==> config.mk <==
export PLATFORM = asap7
export DESIGN_NAME = cpu_controller
export DESIGN_NICKNAME = d
export VERILOG_FILES = /design/src/rtl/cpu_pkg.sv /design/src/rtl/cpu_ctrl_decode.sv /design/src/rtl/cpu_controller.sv
export SDC_FILE = /design/constraint.sdc
export NUM_CORES = 1
export LEC_CHECK = 0
export BUFFER_PORTS_ARGS = -buffer_cell BUFx2_ASAP7_75t_R
export CAP_MARGIN = 20
export CORE_AREA = 1 1 5.1 5.3
export CORNER = WC
export CTS_CLUSTER_SIZE = 25
export DETAILED_ROUTE_END_ITERATION = 12
export DIE_AREA = 0 0 6.1 6.3
export SETUP_SLACK_MARGIN = 5.0
export SYNTH_ARGS = -nofsm -noshare
export SYNTH_HDL_FRONTEND = slang
export SYNTH_SLANG_ARGS = --single-unit
==> constraint.sdc <==
# times in ps, capacitances in fF
create_clock -name clk -period 370 [get_ports clk]
set_input_delay 74 -clock clk [delete_from_list [all_inputs] [get_ports clk]]
set_output_delay 74 -clock clk [all_outputs]
set_load 5 [all_outputs]
==> src/rtl/cpu_pkg.sv <==
// rtl/cpu_pkg.sv - shared opcode/state types and decode helpers for the CPU controller
// Used by cpu_controller and cpu_ctrl_decode.
package cpu_pkg;

   localparam int OPCODE_W = 3;

   typedef enum logic [OPCODE_W-1:0] {
      OP_HLT = 3'd0,
      OP_SKZ = 3'd1,
      OP_ADD = 3'd2,
      OP_AND = 3'd3,
      OP_XOR = 3'd4,
      OP_LDA = 3'd5,
      OP_STO = 3'd6,
      OP_JMP = 3'd7
   } opcode_t;

   // Phases 0..7 map directly onto the low state bits; HALTED sits outside that range.
   typedef enum logic [3:0] {
      S_INST_ADDR  = 4'd0,
      S_INST_FETCH = 4'd1,
      S_INST_LOAD  = 4'd2,
      S_IDLE       = 4'd3,
      S_OP_ADDR    = 4'd4,
      S_OP_FETCH   = 4'd5,
      S_ALU_OP     = 4'd6,
      S_STORE      = 4'd7,
      S_HALTED     = 4'd8
   } state_t;

   localparam logic [2:0] PHASE_HALTED = 3'd7;

   // Bit n set means opcode n reads an operand into the accumulator (ADD, AND, XOR, LDA).
   localparam logic [7:0] ALU_OP_SET = 8'b0011_1100;

   function automatic logic [2:0] state_phase(input state_t s);
      return (s == S_HALTED) ? PHASE_HALTED : s[2:0];
   endfunction

endpackage

==> src/rtl/cpu_ctrl_decode.sv <==
// rtl/cpu_ctrl_decode.sv - combinational state/opcode to control-strobe decode
// Pure Moore decode: depends only on the state register and the held opcode.
module cpu_ctrl_decode
   import cpu_pkg::*;
#(
   parameter int OPCODE_WIDTH = 3
) (
   input  state_t                  state,
   input  logic [OPCODE_WIDTH-1:0] opcode,
   input  logic                    zero,
   output logic                    sel,
   output logic                    rd,
   output logic                    ld_ir,
   output logic                    inc_pc,
   output logic                    ld_pc,
   output logic                    ld_ac,
   output logic                    wr,
   output logic                    data_e,
   output logic                    halt,
   output logic [2:0]              phase
);

   logic is_hlt;
   logic is_skz;
   logic is_sto;
   logic is_jmp;
   logic is_alu;

   assign is_hlt = (opcode == OPCODE_WIDTH'(OP_HLT));
   assign is_skz = (opcode == OPCODE_WIDTH'(OP_SKZ));
   assign is_sto = (opcode == OPCODE_WIDTH'(OP_STO));
   assign is_jmp = (opcode == OPCODE_WIDTH'(OP_JMP));
   assign is_alu = ((opcode >> 3) == '0) && ALU_OP_SET[opcode[2:0]];

   assign phase = state_phase(state);

   always_comb begin
      sel    = 1'b0;
      rd     = 1'b0;
      ld_ir  = 1'b0;
      inc_pc = 1'b0;
      ld_pc  = 1'b0;
      ld_ac  = 1'b0;
      wr     = 1'b0;
      data_e = 1'b0;
      halt   = 1'b0;
      case (state)
         S_INST_ADDR: begin
            sel = 1'b1;
         end
         S_INST_FETCH: begin
            sel = 1'b1;
            rd  = 1'b1;
         end
         S_INST_LOAD, S_IDLE: begin
            sel   = 1'b1;
            rd    = 1'b1;
            ld_ir = 1'b1;
         end
         S_OP_ADDR: begin
            inc_pc = 1'b1;
            halt   = is_hlt;
         end
         S_OP_FETCH: begin
            rd = is_alu;
         end
         // zero only matters here: SKZ skips by a second PC increment.
         S_ALU_OP: begin
            rd     = is_alu;
            inc_pc = is_skz & zero;
            ld_pc  = is_jmp;
            data_e = is_sto;
         end
         S_STORE: begin
            rd     = is_alu;
            ld_ac  = is_alu;
            ld_pc  = is_jmp;
            wr     = is_sto;
            data_e = is_sto;
         end
         S_HALTED: begin
            halt = 1'b1;
         end
         default: ;
      endcase
   end

endmodule

==> src/rtl/cpu_controller.sv <==
// rtl/cpu_controller.sv - eight-phase Moore instruction sequencer for the simple CPU
// Optional feature macro CTRL_RESUME_EN adds a resume input that leaves HALTED.
module cpu_controller
   import cpu_pkg::*;
#(
   parameter int OPCODE_WIDTH = 3
) (
   input  logic                    clk,
   input  logic                    rst,
   input  logic [OPCODE_WIDTH-1:0] opcode,
   input  logic                    zero,
`ifdef CTRL_RESUME_EN
   input  logic                    resume,
`endif
   output logic                    sel,
   output logic                    rd,
   output logic                    ld_ir,
   output logic                    inc_pc,
   output logic                    ld_pc,
   output logic                    ld_ac,
   output logic                    wr,
   output logic                    data_e,
   output logic                    halt,
   output logic [2:0]              phase
);

   state_t state;
   logic   is_hlt;

   assign is_hlt = (opcode == OPCODE_WIDTH'(OP_HLT));

   always_ff @(posedge clk) begin
      if (rst) begin
         state <= S_INST_ADDR;
      end else begin
         case (state)
            S_INST_ADDR:  state <= S_INST_FETCH;
            S_INST_FETCH: state <= S_INST_LOAD;
            S_INST_LOAD:  state <= S_IDLE;
            S_IDLE:       state <= S_OP_ADDR;
            S_OP_ADDR:    state <= is_hlt ? S_HALTED : S_OP_FETCH;
            S_OP_FETCH:   state <= S_ALU_OP;
            S_ALU_OP:     state <= S_STORE;
            S_STORE:      state <= S_INST_ADDR;
`ifdef CTRL_RESUME_EN
            S_HALTED:     state <= resume ? S_INST_ADDR : S_HALTED;
`else
            S_HALTED:     state <= S_HALTED;
`endif
            default:      state <= S_INST_ADDR;
         endcase
      end
   end

   cpu_ctrl_decode #(
      .OPCODE_WIDTH (OPCODE_WIDTH)
   ) u_decode (
      .state  (state),
      .opcode (opcode),
      .zero   (zero),
      .sel    (sel),
      .rd     (rd),
      .ld_ir  (ld_ir),
      .inc_pc (inc_pc),
      .ld_pc  (ld_pc),
      .ld_ac  (ld_ac),
      .wr     (wr),
      .data_e (data_e),
      .halt   (halt),
      .phase  (phase)
   );

endmodule

==> asap7_excerpts/config.mk <==
# Some lines of asap7/config.mk
# The design's config.mk overrides what is set with ?=.
export DONT_USE_CELLS          = *x1p*_ASAP7* *xp*_ASAP7*
export DONT_USE_CELLS          += SDF* ICG*
export MIN_ROUTING_LAYER       ?= M2
export MIN_CLK_ROUTING_LAYER   ?= M4
export MAX_ROUTING_LAYER       ?= M7
==> asap7_excerpts/tech.lef <==
# Some lines of asap7/lef/asap7_tech_1x_201209.lef
LAYER M1
  TYPE ROUTING ;
  DIRECTION VERTICAL ;
  PITCH 0.036 ;
  WIDTH 0.018 ;
END M1
LAYER M2
  TYPE ROUTING ;
  DIRECTION HORIZONTAL ;
  WIDTH 0.018 ;
  PITCH 0.045 0.036 ;
END M2
LAYER M3
  TYPE ROUTING ;
  DIRECTION VERTICAL ;
  PITCH 0.036 ;
  WIDTH 0.018 ;
END M3
LAYER M4
  TYPE ROUTING ;
  DIRECTION HORIZONTAL ;
  PITCH 0.048 ;
  WIDTH 0.024 ;
END M4
LAYER M5
  TYPE ROUTING ;
  DIRECTION VERTICAL ;
  PITCH 0.048 ;
  WIDTH 0.024 ;
END M5
LAYER M6
  TYPE ROUTING ;
  DIRECTION HORIZONTAL ;
  PITCH 0.064 ;
  WIDTH 0.032 ;
END M6
LAYER M7
  TYPE ROUTING ;
  DIRECTION VERTICAL ;
  PITCH 0.064 ;
  WIDTH 0.032 ;
  TYPE ROUTING ;
  DIRECTION VERTICAL ;
END M7
# Some lines of asap7/lef/asap7sc7p5t_28_R_1x_220121a.lef
SITE asap7sc7p5t
  CLASS CORE ;
  SIZE 0.054 BY 0.270 ;
END asap7sc7p5t
==> asap7_excerpts/setRC.tcl <==
# Some lines of asap7/setRC.tcl
# kohm/um and fF/um, for estimates until the routed wires are extracted.
set_layer_rc -layer M2 -resistance 4.62311E-02 -capacitance 1.84542E-01
set_layer_rc -layer M3 -resistance 3.63251E-02 -capacitance 1.53955E-01
set_layer_rc -layer M4 -resistance 2.03083E-02 -capacitance 1.89434E-01
set_layer_rc -layer M5 -resistance 1.93005E-02 -capacitance 1.71593E-01
set_layer_rc -layer M6 -resistance 1.18619E-02 -capacitance 1.76146E-01
set_layer_rc -layer M7 -resistance 1.25311E-02 -capacitance 1.47030E-01
set_wire_rc -signal -resistance 3.23151E-02 -capacitance 1.73323E-01
set_wire_rc -clock -resistance 5.13971E-02 -capacitance 1.44549E-01
==> asap7_excerpts/cells.lib <==
/* An excerpt, not the whole library; the values are those that the flow read. Cells: for some kinds
   of gate, the type with the most instances after synthesis (run 1). It also covers part of the
   worst setup path after synthesis (run 1). Some of that path's arcs have their delay table, in
   full. The other tables are samples, cut to their first index points. Units and nominal
   conditions, the same in each file, are given once. Everything else is left out. */
/* asap7/lib/NLDM/asap7sc7p5t_INVBUF_RVT_SS_nldm_220122.lib.gz */
library (asap7sc7p5t_INVBUF_RVT_SS_nldm_211120) {
  delay_model : table_lookup;
  capacitive_load_unit (1,ff);
  leakage_power_unit : "1pW";
  time_unit : "1ps";
  voltage_unit : "1V";
  nom_temperature : 100;
  nom_voltage : 0.63;
  operating_conditions (PVT_0P63V_100C) {
    process : 1;
    temperature : 100;
    voltage : 0.63;
  }
  lu_table_template (delay_template_7x7_x1) {
    variable_1 : input_net_transition;
    variable_2 : total_output_net_capacitance;
  }
  cell (INVx1_ASAP7_75t_R) {
    area : 0.04374;
    leakage_power () {
      value : 707.158;
    }
    pin (Y) {
      direction : output;
      function : "!A";
      max_capacitance : 46.08;
      timing () {
        related_pin : "A";
        timing_sense : negative_unate;
        timing_type : combinational;
        cell_rise (delay_template_7x7_x1) {
          index_1 ("5, 10, 20, 40, 80, 160, 320");
          index_2 ("0.72, 1.44, 2.88, 5.76, 11.52, 23.04, 46.08");
          values ( \
            "9.93603, 14.6233, 23.8787, 42.3144, 79.1168, 152.711, 299.817", \
            "11.7055, 16.4251, 25.6911, 44.1006, 80.8881, 154.471, 301.598", \
            "15.21, 20.0288, 29.3156, 47.7034, 84.4857, 158.116, 305.027", \
            "20.1677, 26.8262, 36.9058, 55.3468, 92.0173, 165.379, 312.396", \
            "26.7299, 36.0015, 49.924, 70.5385, 107.323, 180.453, 327.172", \
            "35.0102, 47.861, 67.3146, 96.2208, 137.845, 211.234, 357.597", \
            "45.5214, 63.2034, 89.6068, 130.32, 188.379, 272.288, 419.513" \
          );
        }
      }
    }
    pin (A) {
      direction : input;
      capacitance : 0.578766;
    }
  }
}
/* asap7/lib/NLDM/asap7sc7p5t_SEQ_RVT_SS_nldm_220123.lib */
library (asap7sc7p5t_SEQ_RVT_SS_nldm_220123) {
  lu_table_template (delay_template_7x7) {
    variable_1 : input_net_transition;
    variable_2 : total_output_net_capacitance;
  }
  power_lut_template (passive_power_template_7x1) {
    variable_1 : input_transition_time;
  }
  cell (DFFHQNx1_ASAP7_75t_R) {
    area : 0.2916;
    leakage_power () {
      value : 3148.24;
    }
    pin (QN) {
      direction : output;
      function : "IQN";
      max_capacitance : 46.08;
      timing () {
        related_pin : "CLK";
        timing_sense : non_unate;
        timing_type : rising_edge;
        cell_fall (delay_template_7x7) {
          index_1 ("5, 10, 20, 40, 80, 160, 320");
          index_2 ("0.72, 1.44, 2.88, 5.76, 11.52, 23.04, 46.08");
          values ( \
            "68.9433, 77.2515, 90.3294, 109.369, 140.568, 197.644, 309.42", \
            "70.7562, 79.0601, 92.1511, 111.196, 142.39, 199.458, 311.233", \
            "74.375, 82.6789, 95.7604, 114.813, 145.952, 203.077, 314.854", \
            "81.2066, 89.5065, 102.591, 121.647, 152.842, 209.916, 321.694", \
            "91.8459, 100.137, 113.216, 132.27, 163.476, 220.554, 332.333", \
            "106.723, 115.02, 128.135, 147.19, 178.431, 235.508, 347.295", \
            "127.73, 135.986, 149.019, 168.13, 199.333, 256.593, 368.331" \
          );
        }
      }
    }
    pin (CLK) {
      direction : input;
      capacitance : 0.446638;
      internal_power () {
        when : "(!D * !QN)";
        fall_power (passive_power_template_7x1) {
          index_1 ("5, 10");
          values ( \
            "0.451302, 0.449199" \
          );
        }
      }
    }
    pin (D) {
      direction : input;
      capacitance : 0.524726;
    }
    ff (IQN,IQNN) {
      clocked_on : "CLK";
      next_state : "!D";
    }
  }
}
/* asap7/lib/NLDM/asap7sc7p5t_SIMPLE_RVT_SS_nldm_211120.lib.gz */
library (asap7sc7p5t_SIMPLE_RVT_SS_nldm_211120) {
  power_lut_template (power_template_7x7_x1) {
    variable_1 : input_transition_time;
    variable_2 : total_output_net_capacitance;
  }
  cell (NAND2x1_ASAP7_75t_R) {
    area : 0.08748;
    leakage_power () {
      value : 1019.9;
    }
    pin (Y) {
      direction : output;
      function : "(!A) + (!B)";
      max_capacitance : 46.08;
      internal_power () {
        related_pin : "B";
        rise_power (power_template_7x7_x1) {
          index_1 ("5, 10");
          index_2 ("0.72, 1.44, 2.88");
          values ( \
            "0.154834, 0.159677, 0.1632", \
            "0.148475, 0.154539, 0.158739" \
          );
        }
      }
    }
    pin (A) {
      direction : input;
      capacitance : 0.924899;
    }
    pin (B) {
      direction : input;
      capacitance : 0.924444;
    }
  }
  cell (OR3x1_ASAP7_75t_R) {
    area : 0.08748;
    leakage_power () {
      value : 1201.74;
    }
    pin (Y) {
      direction : output;
      function : "(A) + (B) + (C)";
      max_capacitance : 46.08;
    }
    pin (A) {
      direction : input;
      capacitance : 0.549179;
    }
    pin (B) {
      direction : input;
      capacitance : 0.510903;
    }
    pin (C) {
      direction : input;
      capacitance : 0.511424;
    }
  }
}
## After elaboration in Yosys (flattened, before gate mapping)

Memory sizes are Yosys's and may differ from the RTL's.
Index checks and enable logic that the tools add are counted.
W data, S select, Z words.

| operators by class | value |
|---|---|
| muxes and demuxes | 13 |
| reductions and logical operators | 7 |
| equal/unequal tests | 11 |
| bitwise operators | 1 |
| order comparisons | 1 |

Operators with widths:

| operator | number |
|---|---|
| $pmux W4 S8 | 1 |
| $eq A4 B3 Y1 const B | 4 |
| $eq A4 B2 Y1 const B | 2 |
| $mux W1 | 7 |
| $eq A3 B3 Y1 const B | 2 |
| $pmux W1 S2 | 3 |
| $reduce_or A3 Y1 | 2 |
| $eq A4 B1 Y1 const B | 1 |
| $eq A4 B4 Y1 const B | 1 |
| $logic_not A4 Y1 | 1 |
| $lt A3 B4 Y1 const B | 1 |
| $mux W4 | 1 |
| $reduce_or A2 Y1 | 2 |
| $reduce_or A4 Y1 | 1 |
| $eq A3 B1 Y1 const B | 1 |
| $logic_not A3 Y1 | 1 |
| $mux W3 | 1 |
| $and A1 B1 Y1 | 1 |

| word-level totals | value |
|---|---|
| logic and storage cells | 35 |
| input port bits | 6 |
| output and inout port bits | 12 |
| memories | 1 |
| bits in registers | 4 |
| memory bits (read-only) | 8 |

Memories:

| name | depth | width | read ports | clocked after memory_dff | wr ports | line | text |
|---|---|---|---|---|---|---|---|
| (name not given) | 8 | 1 | 1 | 0 | 0 | cpu_ctrl_decode.sv:33 | `assign is_alu = ((opcode >> 3) == '0) && ALU_OP_SET[opcode[2:0]];` |

## Depth between registers and ports, before layout

Gate-level depths: netlist (run 1).

| logic depth | value |
|---|---|
| depth in word-level cells | 3 |
| depth in mapped cells | 4 |
| gate-level depth less buffers | 3 |

## Hierarchy

Synthesis (run 1) repeated with hierarchy kept, for this count alone.

| unflattened totals | value |
|---|---|
| cells, all modules | 48 |
| area, all modules | 5.263 um^2 |

Modules (own cells, without submodules):

| module | sequential area each (um^2) | area an instance (um^2) | cells an instance | times used |
|---|---|---|---|---|
| cpu_controller | 1.166 | 2.858 | 22 | 1 |
| cpu_ctrl_decode | 0.000 | 2.406 | 26 | 1 |

## Worst setup path after synthesis (run 1)

OpenSTA, ideal clock, no wires.

| timing | value |
|---|---|
| kind | register -> output |
| start | register state[1] |
| end | output wr |
| required time | 296.0 ps |
| slack | 1.8 ps |
| arrival time | 294.2 ps |
| cell stages (with the launch flop) | 4 |
| path buffers | 0 |
| cell sequence | DFFHQNx1 INVx1 AND3x1 AND5x1 |

| between the ends | value |
|---|---|
| longest elaborated chain between the ends | 2 |

RTL lines:

| what | line | text |
|---|---|---|
| start, declared | cpu_controller.sv:27 | `state_t state;` |
| start signal, assigned | cpu_controller.sv:41 | `S_OP_ADDR: state <= is_hlt ? S_HALTED : S_OP_FETCH;` |
| $eq A4 B3 Y1 | cpu_ctrl_decode.sv:47 | `case (state)` |
| $mux W1 | cpu_ctrl_decode.sv:47 |  |
| end, declared | cpu_controller.sv:21 | `output logic wr,` |

Every way passes these cells.

## Worst setup path in the final report (run 1)

| timing | value |
|---|---|
| start | register state[1] |
| end | output halt |

| between the ends | value |
|---|---|
| longest elaborated chain between the ends | 2 |
| elaborated cells between the ends (all ways) | 3 |
| those cells by class | eq/ne (2); mux (1) |

RTL lines:

| what | line | text |
|---|---|---|
| $eq A4 B4 Y1 or $eq A4 B3 Y1 (tied branches) | cpu_ctrl_decode.sv:47 |  |
| $pmux W1 S2 * | cpu_ctrl_decode.sv:47 |  |
| end, declared | cpu_controller.sv:23 | `output logic halt,` |

Mark *: on every way between the ends. The rest lies on a longest branch, timed or not.

## Use of the excerpt's cells after synthesis (run 1)

Cells by type:

| cell type | number | total area (um^2) |
|---|---|---|
| NAND2x1 | 6 | 0.525 |
| INVx1 | 6 | 0.262 |
| OR3x1 | 5 | 0.437 |
| DFFHQNx1 | 4 | 1.166 |
| types not in the excerpt (14) | 23 | 2.391 |
| total | 44 | 4.782 |

## Cell delays on the worst setup path before layout (run 1)

OpenSTA, ideal clock, no wires.

| launch | value |
|---|---|
| kind | register -> output |
| launch clock arrival | 0.0 ps |

Arcs:

| cell type | timing arc | edges | input transition (ps) | output load (fF) | arc delay (ps) | arrival at the output (ps) |
|---|---|---|---|---|---|---|
| DFFHQNx1 | CLK to QN | rise to fall | 0.0 | 3.76 | 94.3 | 94.3 |
| INVx1 | A to Y | fall to rise | 63.1 | 3.56 | 49.0 | 143.4 |
| AND3x1 | A to Y | rise to rise | 64.0 | 2.03 | 57.9 | 201.2 |
| AND5x1 | E to Y | rise to rise | 38.9 | 5.00 | 93.0 | 294.2 |

| end of the path | value |
|---|---|
| arrival time | 294.2 ps |
| required time | 296.0 ps |
| slack | 1.8 ps |

==> summary.txt, run 1 <==
Finish
  – Largest reg by FF count: state
  – Syn-to-layout area delta: 89.3%
  – # diodes: 0
  – Fill count: 105
  – Share of layout cells above drive strength 1: around two thirds
  – Most frequent cells in the layout: 24 x BUFx2, 8 x BUFx3, 6 x NAND2x1, 6 x BUFx6f, 5 x INVx1
  – Most common cell after layout, fill and taps aside: BUFx2
  – Final net count: 87
  – Number of flip-flops in the largest register: 4
  – Top Registers: state x4

Clock network
  – TritonCTS clock tree: built
  – Root buf cell: BUFx2
  – Sink Count: 4
  – CTS Hold Buffers Added: 0
  – CTS buffer count: 3
  – Worst-Skew Late Latency: between 40 and 50 ps
  – Max clock buf depth: 2
  – Clock transition at path regs: 14 ps
  – Htree depth: 1

Synth
  – Synth Register Bits: 4
  – Synth area leaders: DFFHQNx1 24%, NAND2x1 11%, OR3x1 9.1%
  – Mapped Cells: 44
  – Synthesized cell area: 4.78 sq um
  – Syn Area/Cell: 0.109 sq um
  – Top cell type's share of synthesized area: about a quarter
  – Yosys cell types: 18
  – Yosys warnings: 1
  – Post-synthesis net count: 50
  – Register area share after synthesis: 24.4%
  – Leading area contributor after synthesis: DFFHQNx1

Worst setup path
  – CP Data Required Time: 296 ps
  – Critical path type: reg -> out
  – Worst setup path start: state[1]
  – CP Capture Type: primary output
  – RR Startpoint: state[1]
  – Largest fanout on the critical path: 4
  – CP Launch Type: flop
  – Critical Path AT: 313 ps

Route
  – Final wirelength: 120 um
  – Via density: 4.74
  – Vias: 517
  – DRT antenna net count: 0
  – DRC viols: 0
  – TritonRoute pass-1 iters: 2
  – DR WL/cell: 1.10 um
  – Starting DRT DRC Count: 5

Global routing
  – Pin count of the biggest net entering global routing: 7
  – Total grt overflow: 0
  – All-Layer GR Usage: 4.00%
  – Vias in the first global route: 510
  – Global-route wire length before repair: 195 um

Min path
  – Worst Hold Launch: rst
  – HP Class: in -> reg

Timing
  – Slew @ Worst Pin: approximately 77 ps
  – Max Fclk: 2.58 GHz
  – Min Tclk post-route: 387 ps
  – Final hold violations: 0
  – Setup ws final: -17.1 ps
  – Slew Viols, Final: 0
  – Setup TNS: -57.2 ps
  – Setup Skew: 1.91 ps
  – Final period utilization: 105%
  – Max-slew headroom: between 70% and 80%
  – # setup viols final: 9
  – RSZ-0062 raised after global routing: true

Placement
  – # port buffers: 17
  – RePlAce Congestion: 0.491
  – DP Wirelength: 93.5 um

Power and ir drop
  – Clock network power share: between 20% and 30%
  – PwrDens: 4230 nW/um^2
  – Int Pwr: around 26 uW
  – Comb pwr share: 43.1%
  – Sw Share: 32.3%
  – Leak: between 100 and 150 nW
  – Max VDD drop: approximately 1.7 mV
  – Tot Pwr: 38.3 uW
  – P_sw: 12.4 uW
  – Flop pwr share: 30.5%

Die
  – Die height: 6.30 um
  – Die width: 6.10 um
  – FP Rows: 15
  – Initial Util: 29.2%
  – Core ar.: between 15 and 20 sq um
  – DIE AREA: between 30 and 40 sq um
  – I/O pins: 18

Run status
  – Status: complete, but fails checks
  – Failing checks: setup timing

Flow run
  – Max Cap Viol: 0
[synthesized netlist by cell type]
cell	number
OA21x2	2
AND3x1	3
AND5x1	1
AND4x2	2
OA211x2	1
AOI21x1	2
BUFx3	2
OR3x1	5
AND4x1	2
INVx1	6
OR5x1	1
XOR2x2	2
DFFHQNx1	4
AND2x2	2
NAND2x1	6
INVx2	1
OR4x1	1
BUFx2	1
[worst paths after layout]
path                                  to  slack, ps  cells after the start
worst max register to register  state[2]         83                      5
worst max-delay path                halt        -17                      4
worst min-delay path            state[3]         39                      2
worst min register to register  state[2]        138                      3
[per-stage QoR]
step	instance area, sq um	worst slack, ps	hold WS [ps]	cells	utilization (%)
3_3_place_gp	7.46	-7.87	93.4	99	45.5
2_1_floorplan	4.80	17.1	65.3	44	-
6_report	9.05	-17.1	39.4	109	55.2
3_5_place_dp	7.46	-9.08	94.1	99	45.5
5_1_grt	9.05	-27.9	38.7	109	55.2
4_1_cts	8.68	-20.1	39.7	107	52.9
[per-layer routing]
metal | part of all wire, % | track usage [%] | routed length (um)
M7 | 0 | 0 | 0
M6 | 0 | 0 | 0
M5 | 3.3 | 2.72 | 4
M4 | 13 | 2.29 | 15
M3 | 49 | 7.89 | 59
M2 | 33 | 6.76 | 40
[power by group through the flow]
stage	Combinational (mW)	Clock, mW	Sequential (mW)
finish	0.0165	0.0101	0.0117
global route	0.0172	0.0104	0.0117
CTS	0.0165	0.0102	0.0117
detailed placement	0.0136	0	0.0120
global placement	0.0136	0	0.0121
floorplan	0.00934	0	0.0119
[cell families (layout without fill, tap and decap cells)]
family / count (synthesis) / count (layout) / share of synthesized area, %
compound gates: 5 / 5 / 11.6
xor+xnor: 2 / 2 / 6.71
buf+inv: 10 / 45 / 11.9
flops: 4 / 4 / 24.4
simple gates: 23 / 23 / 45.4
[critical path: stages, from the launching register on]
cell and delay (ps):
DFFHQNx1 94, INVx2 27, OR5x1 83, NAND2x1 21, BUFx3 38
[what timing repair did]
| action | 4_1_cts | 5_1_grt |
|---|---|---|
| pin swaps | 5 | 7 |
| endpoints found under the setup margin | 10 | 11 |
| resized for setup | 24 | 3 |
| setup buffers | 5 | 2 |
| hold endpoints to repair | 0 | 0 |
[area by class of cell]
cell class / count / area (sq um) / share of cell area (%)
clock buffer: 3 / 0.219 / 2.42
inverter: 7 / 0.335 / 3.70
multi-input combinational: 30 / 3.35 / 37.0
sequential: 4 / 1.17 / 12.9
tap: 30 / 0.875 / 9.66
timing repair buffer: 35 / 3.11 / 34.3
(Power assumes the default switching activity.)
==> run 2, diff against run 1 <==
--- a/config.mk
+++ b/config.mk
@@ -12,6 +12,7 @@
 export CTS_CLUSTER_SIZE = 25
 export DETAILED_ROUTE_END_ITERATION = 12
 export DIE_AREA = 0 0 6.1 6.3
+export MAX_ROUTING_LAYER = M5
 export SETUP_SLACK_MARGIN = 5.0
 export SYNTH_ARGS = -nofsm -noshare
 export SYNTH_HDL_FRONTEND = slang
==> run 2 against run 1 <==
The run still ends with setup timing unresolved; critical path type unchanged; sequential power about the same; largest power group unchanged; critical path depth unchanged; highest routed layer unchanged; worst hold slack worse by 0.40 ps; non-clock buffer count shrank 1; final cell count shrank 0.92%.
==> summary.txt, run 2 (synthesis results as in run 1) <==
Run status
  – Status: complete, but fails checks
  – Failing checks: setup timing

Finish
  – Largest reg by FF count: state
  – Most frequent cells in the layout: 24 x BUFx2, 8 x BUFx3, 6 x NAND2x1, 5 x INVx1
  – Share of layout cells above drive strength 1: 65.4% (-0.44 points)
  – Most common cell after layout, fill and taps aside: BUFx2
  – Final Util: 54.1% (-1.1 points)
  – Syn-to-layout area delta: 85.7%
  – Final net count: 86 (-1.1%)
  – # diodes: 0 (unchanged)
  – Top Registers: state x4
  – Number of flip-flops in the largest register: 4 (unchanged)

Timing
  – Min Tclk post-route: 394 ps (+7.32 ps)
  – RSZ-0062 raised after global routing: true
  – Max-slew headroom: 74.2% (-1.7 points)
  – Max Fclk: 2.54 GHz (-1.9%)
  – Setup Skew: 2.23 ps (+0.326 ps)
  – Slew @ Worst Pin: 82.6 ps (+5.54 ps)
  – Final hold violations: 0 (unchanged)
  – Setup ws final: -24.4 ps (-7.32 ps)
  – Slew Viols, Final: 0 (unchanged)
  – Final period utilization: 107% (+2.0 points)
  – Hold Worst Slack: 39.0 ps (-0.398 ps)
  – # setup viols final: 10 (+1)

Worst setup path
  – Largest fanout on the critical path: 4 (unchanged)
  – R2R cell count: 4 (-1)
  – Reg2reg end: state[3]
  – FF-to-FF setup slack: 85 ps (about the same)
  – RR Startpoint: state[1]
  – CP Launch Type: flop
  – CP Capture Type: primary output
  – Critical Path AT: 320 ps (+7 ps)
  – Critical path type: reg -> out
  – CP Data Required Time: 296 ps (about the same)

Placement
  – RePlAce Congestion: 0.510 (+3.8%)
  – DP Wirelength: 95.1 um (+1.7%)
  – # port buffers: 17 (unchanged)

Clock network
  – Sink Count: 4 (unchanged)
  – CTS buffer count: 3 (unchanged)
  – TritonCTS clock tree: built
  – Worst-Skew Late Latency: 51 ps (about the same)
  – Htree depth: 1 (unchanged)
  – Max clock buf depth: 2 (unchanged)
  – Clock transition at path regs: 15 ps (about the same)
  – Root buf cell: BUFx2
  – CTS Hold Buffers Added: 0 (unchanged)

Global routing
  – Vias in the first global route: 533 (+4.5%)
  – All-Layer GR Usage: 5.65% (+1.6 points)
  – Total grt overflow: 0 (unchanged)
  – Pin count of the biggest net entering global routing: 9 (+2)
  – Global-route wire length before repair: 209 um (+7.2%)

Die
  – DIE AREA: 38.4 sq um (unchanged)
  – Core ar.: 16.4 sq um (unchanged)
  – Initial Util: 29.2% (unchanged)
  – Die height: 6.30 um (unchanged)
  – FP Rows: 15 (unchanged)
  – Die width: 6.10 um (unchanged)
  – I/O pins: 18 (unchanged)

Route
  – DRT antenna net count: 0 (unchanged)
  – M4 WL post-DR: 14 um (-6.7%)
  – Wire length on M2: 41 um (+2.5%)
  – TritonRoute pass-1 iters: 1 (-1)
  – Starting DRT DRC Count: 0 (-5)
  – DRC viols: 0 (unchanged)
  – Via density: 4.94 (+4.0%)
  – WL M3: 62 um (+5.1%)
  – Final wirelength: 123 um (+2.5%)
  – DR WL/cell: 1.14 um (+3.4%)
  – Vias: 533 (+3.1%)

Min path
  – Min-Delay Path Depth: 2 (unchanged)
  – Hold Path End: state[3]
  – HP Class: in -> reg
  – Worst Hold Launch: rst

Power and ir drop
  – Leak: 138 nW (-3.4%)
  – Max VDD drop: 1.69 mV (-0.26%)
  – PwrDens: 4290 nW/um^2 (+1.5%)

Flow run
  – Max Cap Viol: 0 (unchanged)
run 2: cell types whose count changed in the layout (fill, tap and decap cells not counted), sizes merged:
| cell | delta |
|---|---|
| BUF | -1 |
run 2: metrics by stage:
stage                     setup TNS (ps)  instances  power, mW  instance area (sq um)  setup slack, ps
after global placement             -7.98         99     0.0256                   7.46            -7.98
after detailed placement           -9.04         99     0.0256                   7.46            -9.04
final                               -151        108     0.0381                   8.88            -24.4
after floorplan                        0         44     0.0212                   4.80             17.1
after CTS                           -120        106     0.0380                   8.69            -25.0
after global routing                -239        108     0.0394                   8.88            -34.2
run 2: cell type report:
type,instances,area [sq um]
timing repair buffer,34,2.93
clock buffer,3,0.219
tap,30,0.875
multi-input combinational,30,3.35
inverter,7,0.335
sequential,4,1.17
fill,100,7.52
run 2: what timing repair did:
| item | 4_1_cts | 5_1_grt |
|---|---|---|
| setup endpoints to repair | 10 | 10 |
| resized for setup | 24 | 1 |
| pin swaps | 6 | 9 |
| setup buffers | 4 | 2 |
run 2: how the worst max path moves through the flow:
stage,to,slack (ps),start
2_1_floorplan,wr,17,state[1]
3_3_place_gp,halt,-8,opcode[2]
3_5_place_dp,halt,-9,opcode[2]
4_1_cts,halt,-25,state[1]
5_1_grt,halt,-34,state[3]
6_report,halt,-24,state[1]
run 2: power by group:
| part | switching (mW) | internal (mW) |
|---|---|---|
| combinational | 0.00778 | 0.00801 |
| clock | 0.00404 | 0.00634 |
| sequential | 0.000767 | 0.0110 |
run 2: metal layers:
layer  share of wire (%)  track usage, %  vias to the layer above
M3                    50            8.79                       34
M5                   4.1            2.61                        0
M2                    33            7.24                      271
M1                     -               -                      220
M7                     0               -                        -
M6                     0               -                        0
M4                    11            2.64                        8
run 2: critical path, stage by stage (launching register included):
cell and delay, ps:
DFFHQNx1 100, INVx2 30, OR5x1 78, NAND2x1 23
BUFx3 38
==> run 3, diff against run 2 <==
--- a/config.mk
+++ b/config.mk
@@ -16,4 +16,6 @@
 export SETUP_SLACK_MARGIN = 5.0
 export SYNTH_ARGS = -nofsm -noshare
 export SYNTH_HDL_FRONTEND = slang
+export SYNTH_HIERARCHICAL = 1
+export SYNTH_MINIMUM_KEEP_SIZE = 0
 export SYNTH_SLANG_ARGS = --single-unit
==> run 3 against run 2 <==
The flow still finishes with violations (setup timing); utilization grew 4.6 points; clock power hardly changed; critical path depth up 1; worst hold slack better by 2.8 ps; setup slack better by 2.0 ps; die area stayed put; critical endpoint is now wr; cell area grew 8.5%.
==> summary.txt, run 3 <==
Run status
  – Status: complete, but fails checks
  – Failing checks: setup timing

Worst setup path
  – Critical Path AT: 318 ps (-2 ps)
  – FF-to-FF setup slack: 81 ps (-4 ps)
  – Critical path type: reg -> out
  – R2R cell count: 5 (+1)
  – CP Data Required Time: 296 ps (about the same)
  – Critical path's slowest cell: DFFHQNx1
  – Crit path max-delay family: simple AND/OR/NAND/NOR gates
  – Buf+Inv Stages, Crit Path: 2 (unchanged)
  – CP Capture Type: primary output
  – Reg2reg end: state[3]
  – CP peak stage delay: 82 ps (-18 ps)
  – RR Startpoint: state[3]
  – CP Cell Sequence: INVx2, AND3x1, AND4x2, AND2x4, BUFx6f
  – Largest fanout on the critical path: 4 (unchanged)
  – CP Launch Type: flop

Finish
  – Largest reg by FF count: state
  – Syn-to-layout area delta: 83.1%
  – Post-route cell area: 9.64 sq um (+8.5%)
  – Share of layout cells above drive strength 1: 67.1% (+1.7 points)
  – Number of flip-flops in the largest register: 4 (unchanged)
  – Final net count: 90 (+4.7%)
  – Fin cells: 112 (+3.7%)
  – Fill count: 104 (+4.0%)
  – Most frequent cells in the layout: 21 x BUFx2, 11 x BUFx6f
  – Most common cell after layout, fill and taps aside: BUFx2
  – # diodes: 0 (unchanged)
  – Top Registers: state x4

Die
  – Initial Util: 32.1% (+2.9 points)
  – Die width: 6.10 um (unchanged)
  – FP Rows: 15 (unchanged)
  – Core ar.: 16.4 sq um (unchanged)
  – DIE AREA: 38.4 sq um (unchanged)
  – I/O pins: 18 (unchanged)
  – Die height: 6.30 um (unchanged)

Synth
  – Leading area contributor after synthesis: DFFHQNx1
  – Async SR Flop Fraction: 0% (unchanged)
  – Synth cell count leaders: 6 x INVx1, 5 x AND3x1, 5 x NOR2x1
  – Mapped Cells: 48 (+9.1%)
  – Post-synthesis net count: 54 (+8.0%)
  – Yosys warnings: 33 (+32)
  – Register area share after synthesis: 22.2% (-2.2 points)
  – Synth Register Bits: 4 (unchanged)
  – Yosys cell types: 22 (+4)
  – Top cell type's share of synthesized area: 22.2% (-2.2 points)
  – Synth area leaders: DFFHQNx1 22%, AND3x1 8.3%, NOR2x1 8.3%
  – Synth Flop Type: DFFHQNx1
  – Syn Area/Cell: 0.110 sq um (+0.89%)
  – Most used standard cell by instance count after synthesis: INVx1
  – Synthesized cell area: 5.26 sq um (+10%)

Timing
  – Min Tclk post-route: 392 ps (-1.99 ps)
  – # setup viols final: 5 (-5)
  – Max Fclk: 2.55 GHz (+0.51%)
  – Max-slew headroom: 82.1% (+7.9 points)
  – Setup Skew: 1.70 ps (-0.532 ps)
  – Slew @ Worst Pin: 57.3 ps (-25.3 ps)
  – Final hold violations: 0 (unchanged)
  – Setup ws final: -22.5 ps (+1.99 ps)
  – RSZ-0062 raised after global routing: true
  – Final period utilization: 106% (-0.54 points)
  – Slew Viols, Final: 0 (unchanged)

Global routing
  – Total grt overflow: 0 (unchanged)
  – All-Layer GR Usage: 5.98% (+0.33 points)
  – Global-route wire length before repair: 225 um (+7.7%)
  – Pin count of the biggest net entering global routing: 7 (-2)
  – Vias in the first global route: 576 (+8.1%)

Min path
  – Worst Hold Launch: rst
  – Hold Path End: state[3]
  – Min-Delay Path Depth: 2 (unchanged)
  – HP Class: in -> reg

Clock network
  – TritonCTS clock tree: built
  – Worst-Skew Late Latency: 50 ps (about the same)
  – CTS Hold Buffers Added: 0 (unchanged)
  – Htree depth: 1 (unchanged)
  – Root buf cell: BUFx2
  – Max clock buf depth: 2 (unchanged)
  – Sink Count: 4 (unchanged)
  – Clock transition at path regs: 14 ps (about the same)
  – CTS buffer count: 3 (unchanged)

Route
  – Final wirelength: 123 um (unchanged)
  – Vias: 535 (+0.38%)
  – DR WL/cell: 1.10 um (-3.6%)
  – TritonRoute pass-1 iters: 3 (+2)
  – DRT antenna net count: 0 (unchanged)
  – Via density: 4.78 (-3.2%)
  – Starting DRT DRC Count: 8 (+8)
  – DRC viols: 0 (unchanged)

Placement
  – Area after DPL: 7.81 sq um (+4.7%)
  – DP Wirelength: 99.2 um (+4.3%)
  – # port buffers: 17 (unchanged)
  – RePlAce Congestion: 0.490 (-3.8%)
  – Setup WS pre-CTS: 16.2 ps (+25.2 ps)
  – Dpl cells: 101 (+2.0%)

Flow run
  – Max Cap Viol: 0 (unchanged)

Power and ir drop
  – Max VDD drop: 0.886 mV (-48%)
  – PwrDens: 4390 nW/um^2 (+2.3%)
  – Leak: 165 nW (+19%)
==> run 3: repair_timing <==
action / CTS / global route
pin swaps: 3 / 1
endpoints found under the setup margin: 11 / 10
setup buffers: 7 / 1
gates resized for setup: 35 / 4
==> run 3: cells by family after synthesis <==
family | Yosys count | synth area share [%]
xor+xnor | 2 | 6.09
buf+inv | 10 | 10.2
flops | 4 | 22.2
simple gates | 27 | 50.7
compound gates | 5 | 10.8
==> run 3: cell type report <==
cell class | instances | area (sq um) | area share [%]
inverters | 9 | 0.510 | 5.30
multi-input cells | 34 | 3.69 | 38.3
well taps | 30 | 0.875 | 9.08
repair buffers | 32 | 3.18 | 33.0
flip-flops and latches | 4 | 1.17 | 12.1
clock buffers | 3 | 0.219 | 2.27
==> run 3: how the worst max path moves through the flow <==
| stage | endpoint | slack, ps | cells past startpoint | startpoint |
|---|---|---|---|---|
| global placement | wr | 18 | 5 | state[1] |
| floorplan | wr | 2 | 4 | state[1] |
| finish | wr | -22 | 5 | state[1] |
| global route | wr | -30 | 5 | state[1] |
| detailed placement | wr | 16 | 5 | state[1] |
| CTS | wr | -25 | 5 | state[1] |
==> run 3: where the power goes <==
group          switching [mW]  leakage [nW]  internal, mW  total, mW
combinational         0.00976           151        0.0106     0.0205
clock                 0.00389          2.83       0.00633     0.0102
sequential           0.000454          10.9        0.0111     0.0116
total                  0.0141           165        0.0280     0.0423
==> run 3: routing by layer <==
layer | vias to the layer above | track usage (%) | wire [um]
M7 | - | - | 0
M6 | 0 | - | 0
M5 | 0 | 1.96 | 5
M4 | 15 | 1.95 | 7
M3 | 25 | 9.36 | 64
M2 | 260 | 9.10 | 46
M1 | 235 | - | -
==> run 3: metrics by stage <==
| stage | utilization (%) | power, mW | setup TNS (ps) | hold WS, ps |
|---|---|---|---|---|
| finish | 58.8 | 0.0423 | -40.0 | 41.8 |
| global route | 58.8 | 0.0439 | -107 | 40.7 |
| CTS | 57.8 | 0.0419 | -45.7 | 41.3 |
| detailed placement | 47.6 | 0.0277 | 0 | 96.1 |
| global placement | 47.6 | 0.0277 | 0 | 96.2 |
| floorplan | - | 0.0226 | 0 | 67.8 |
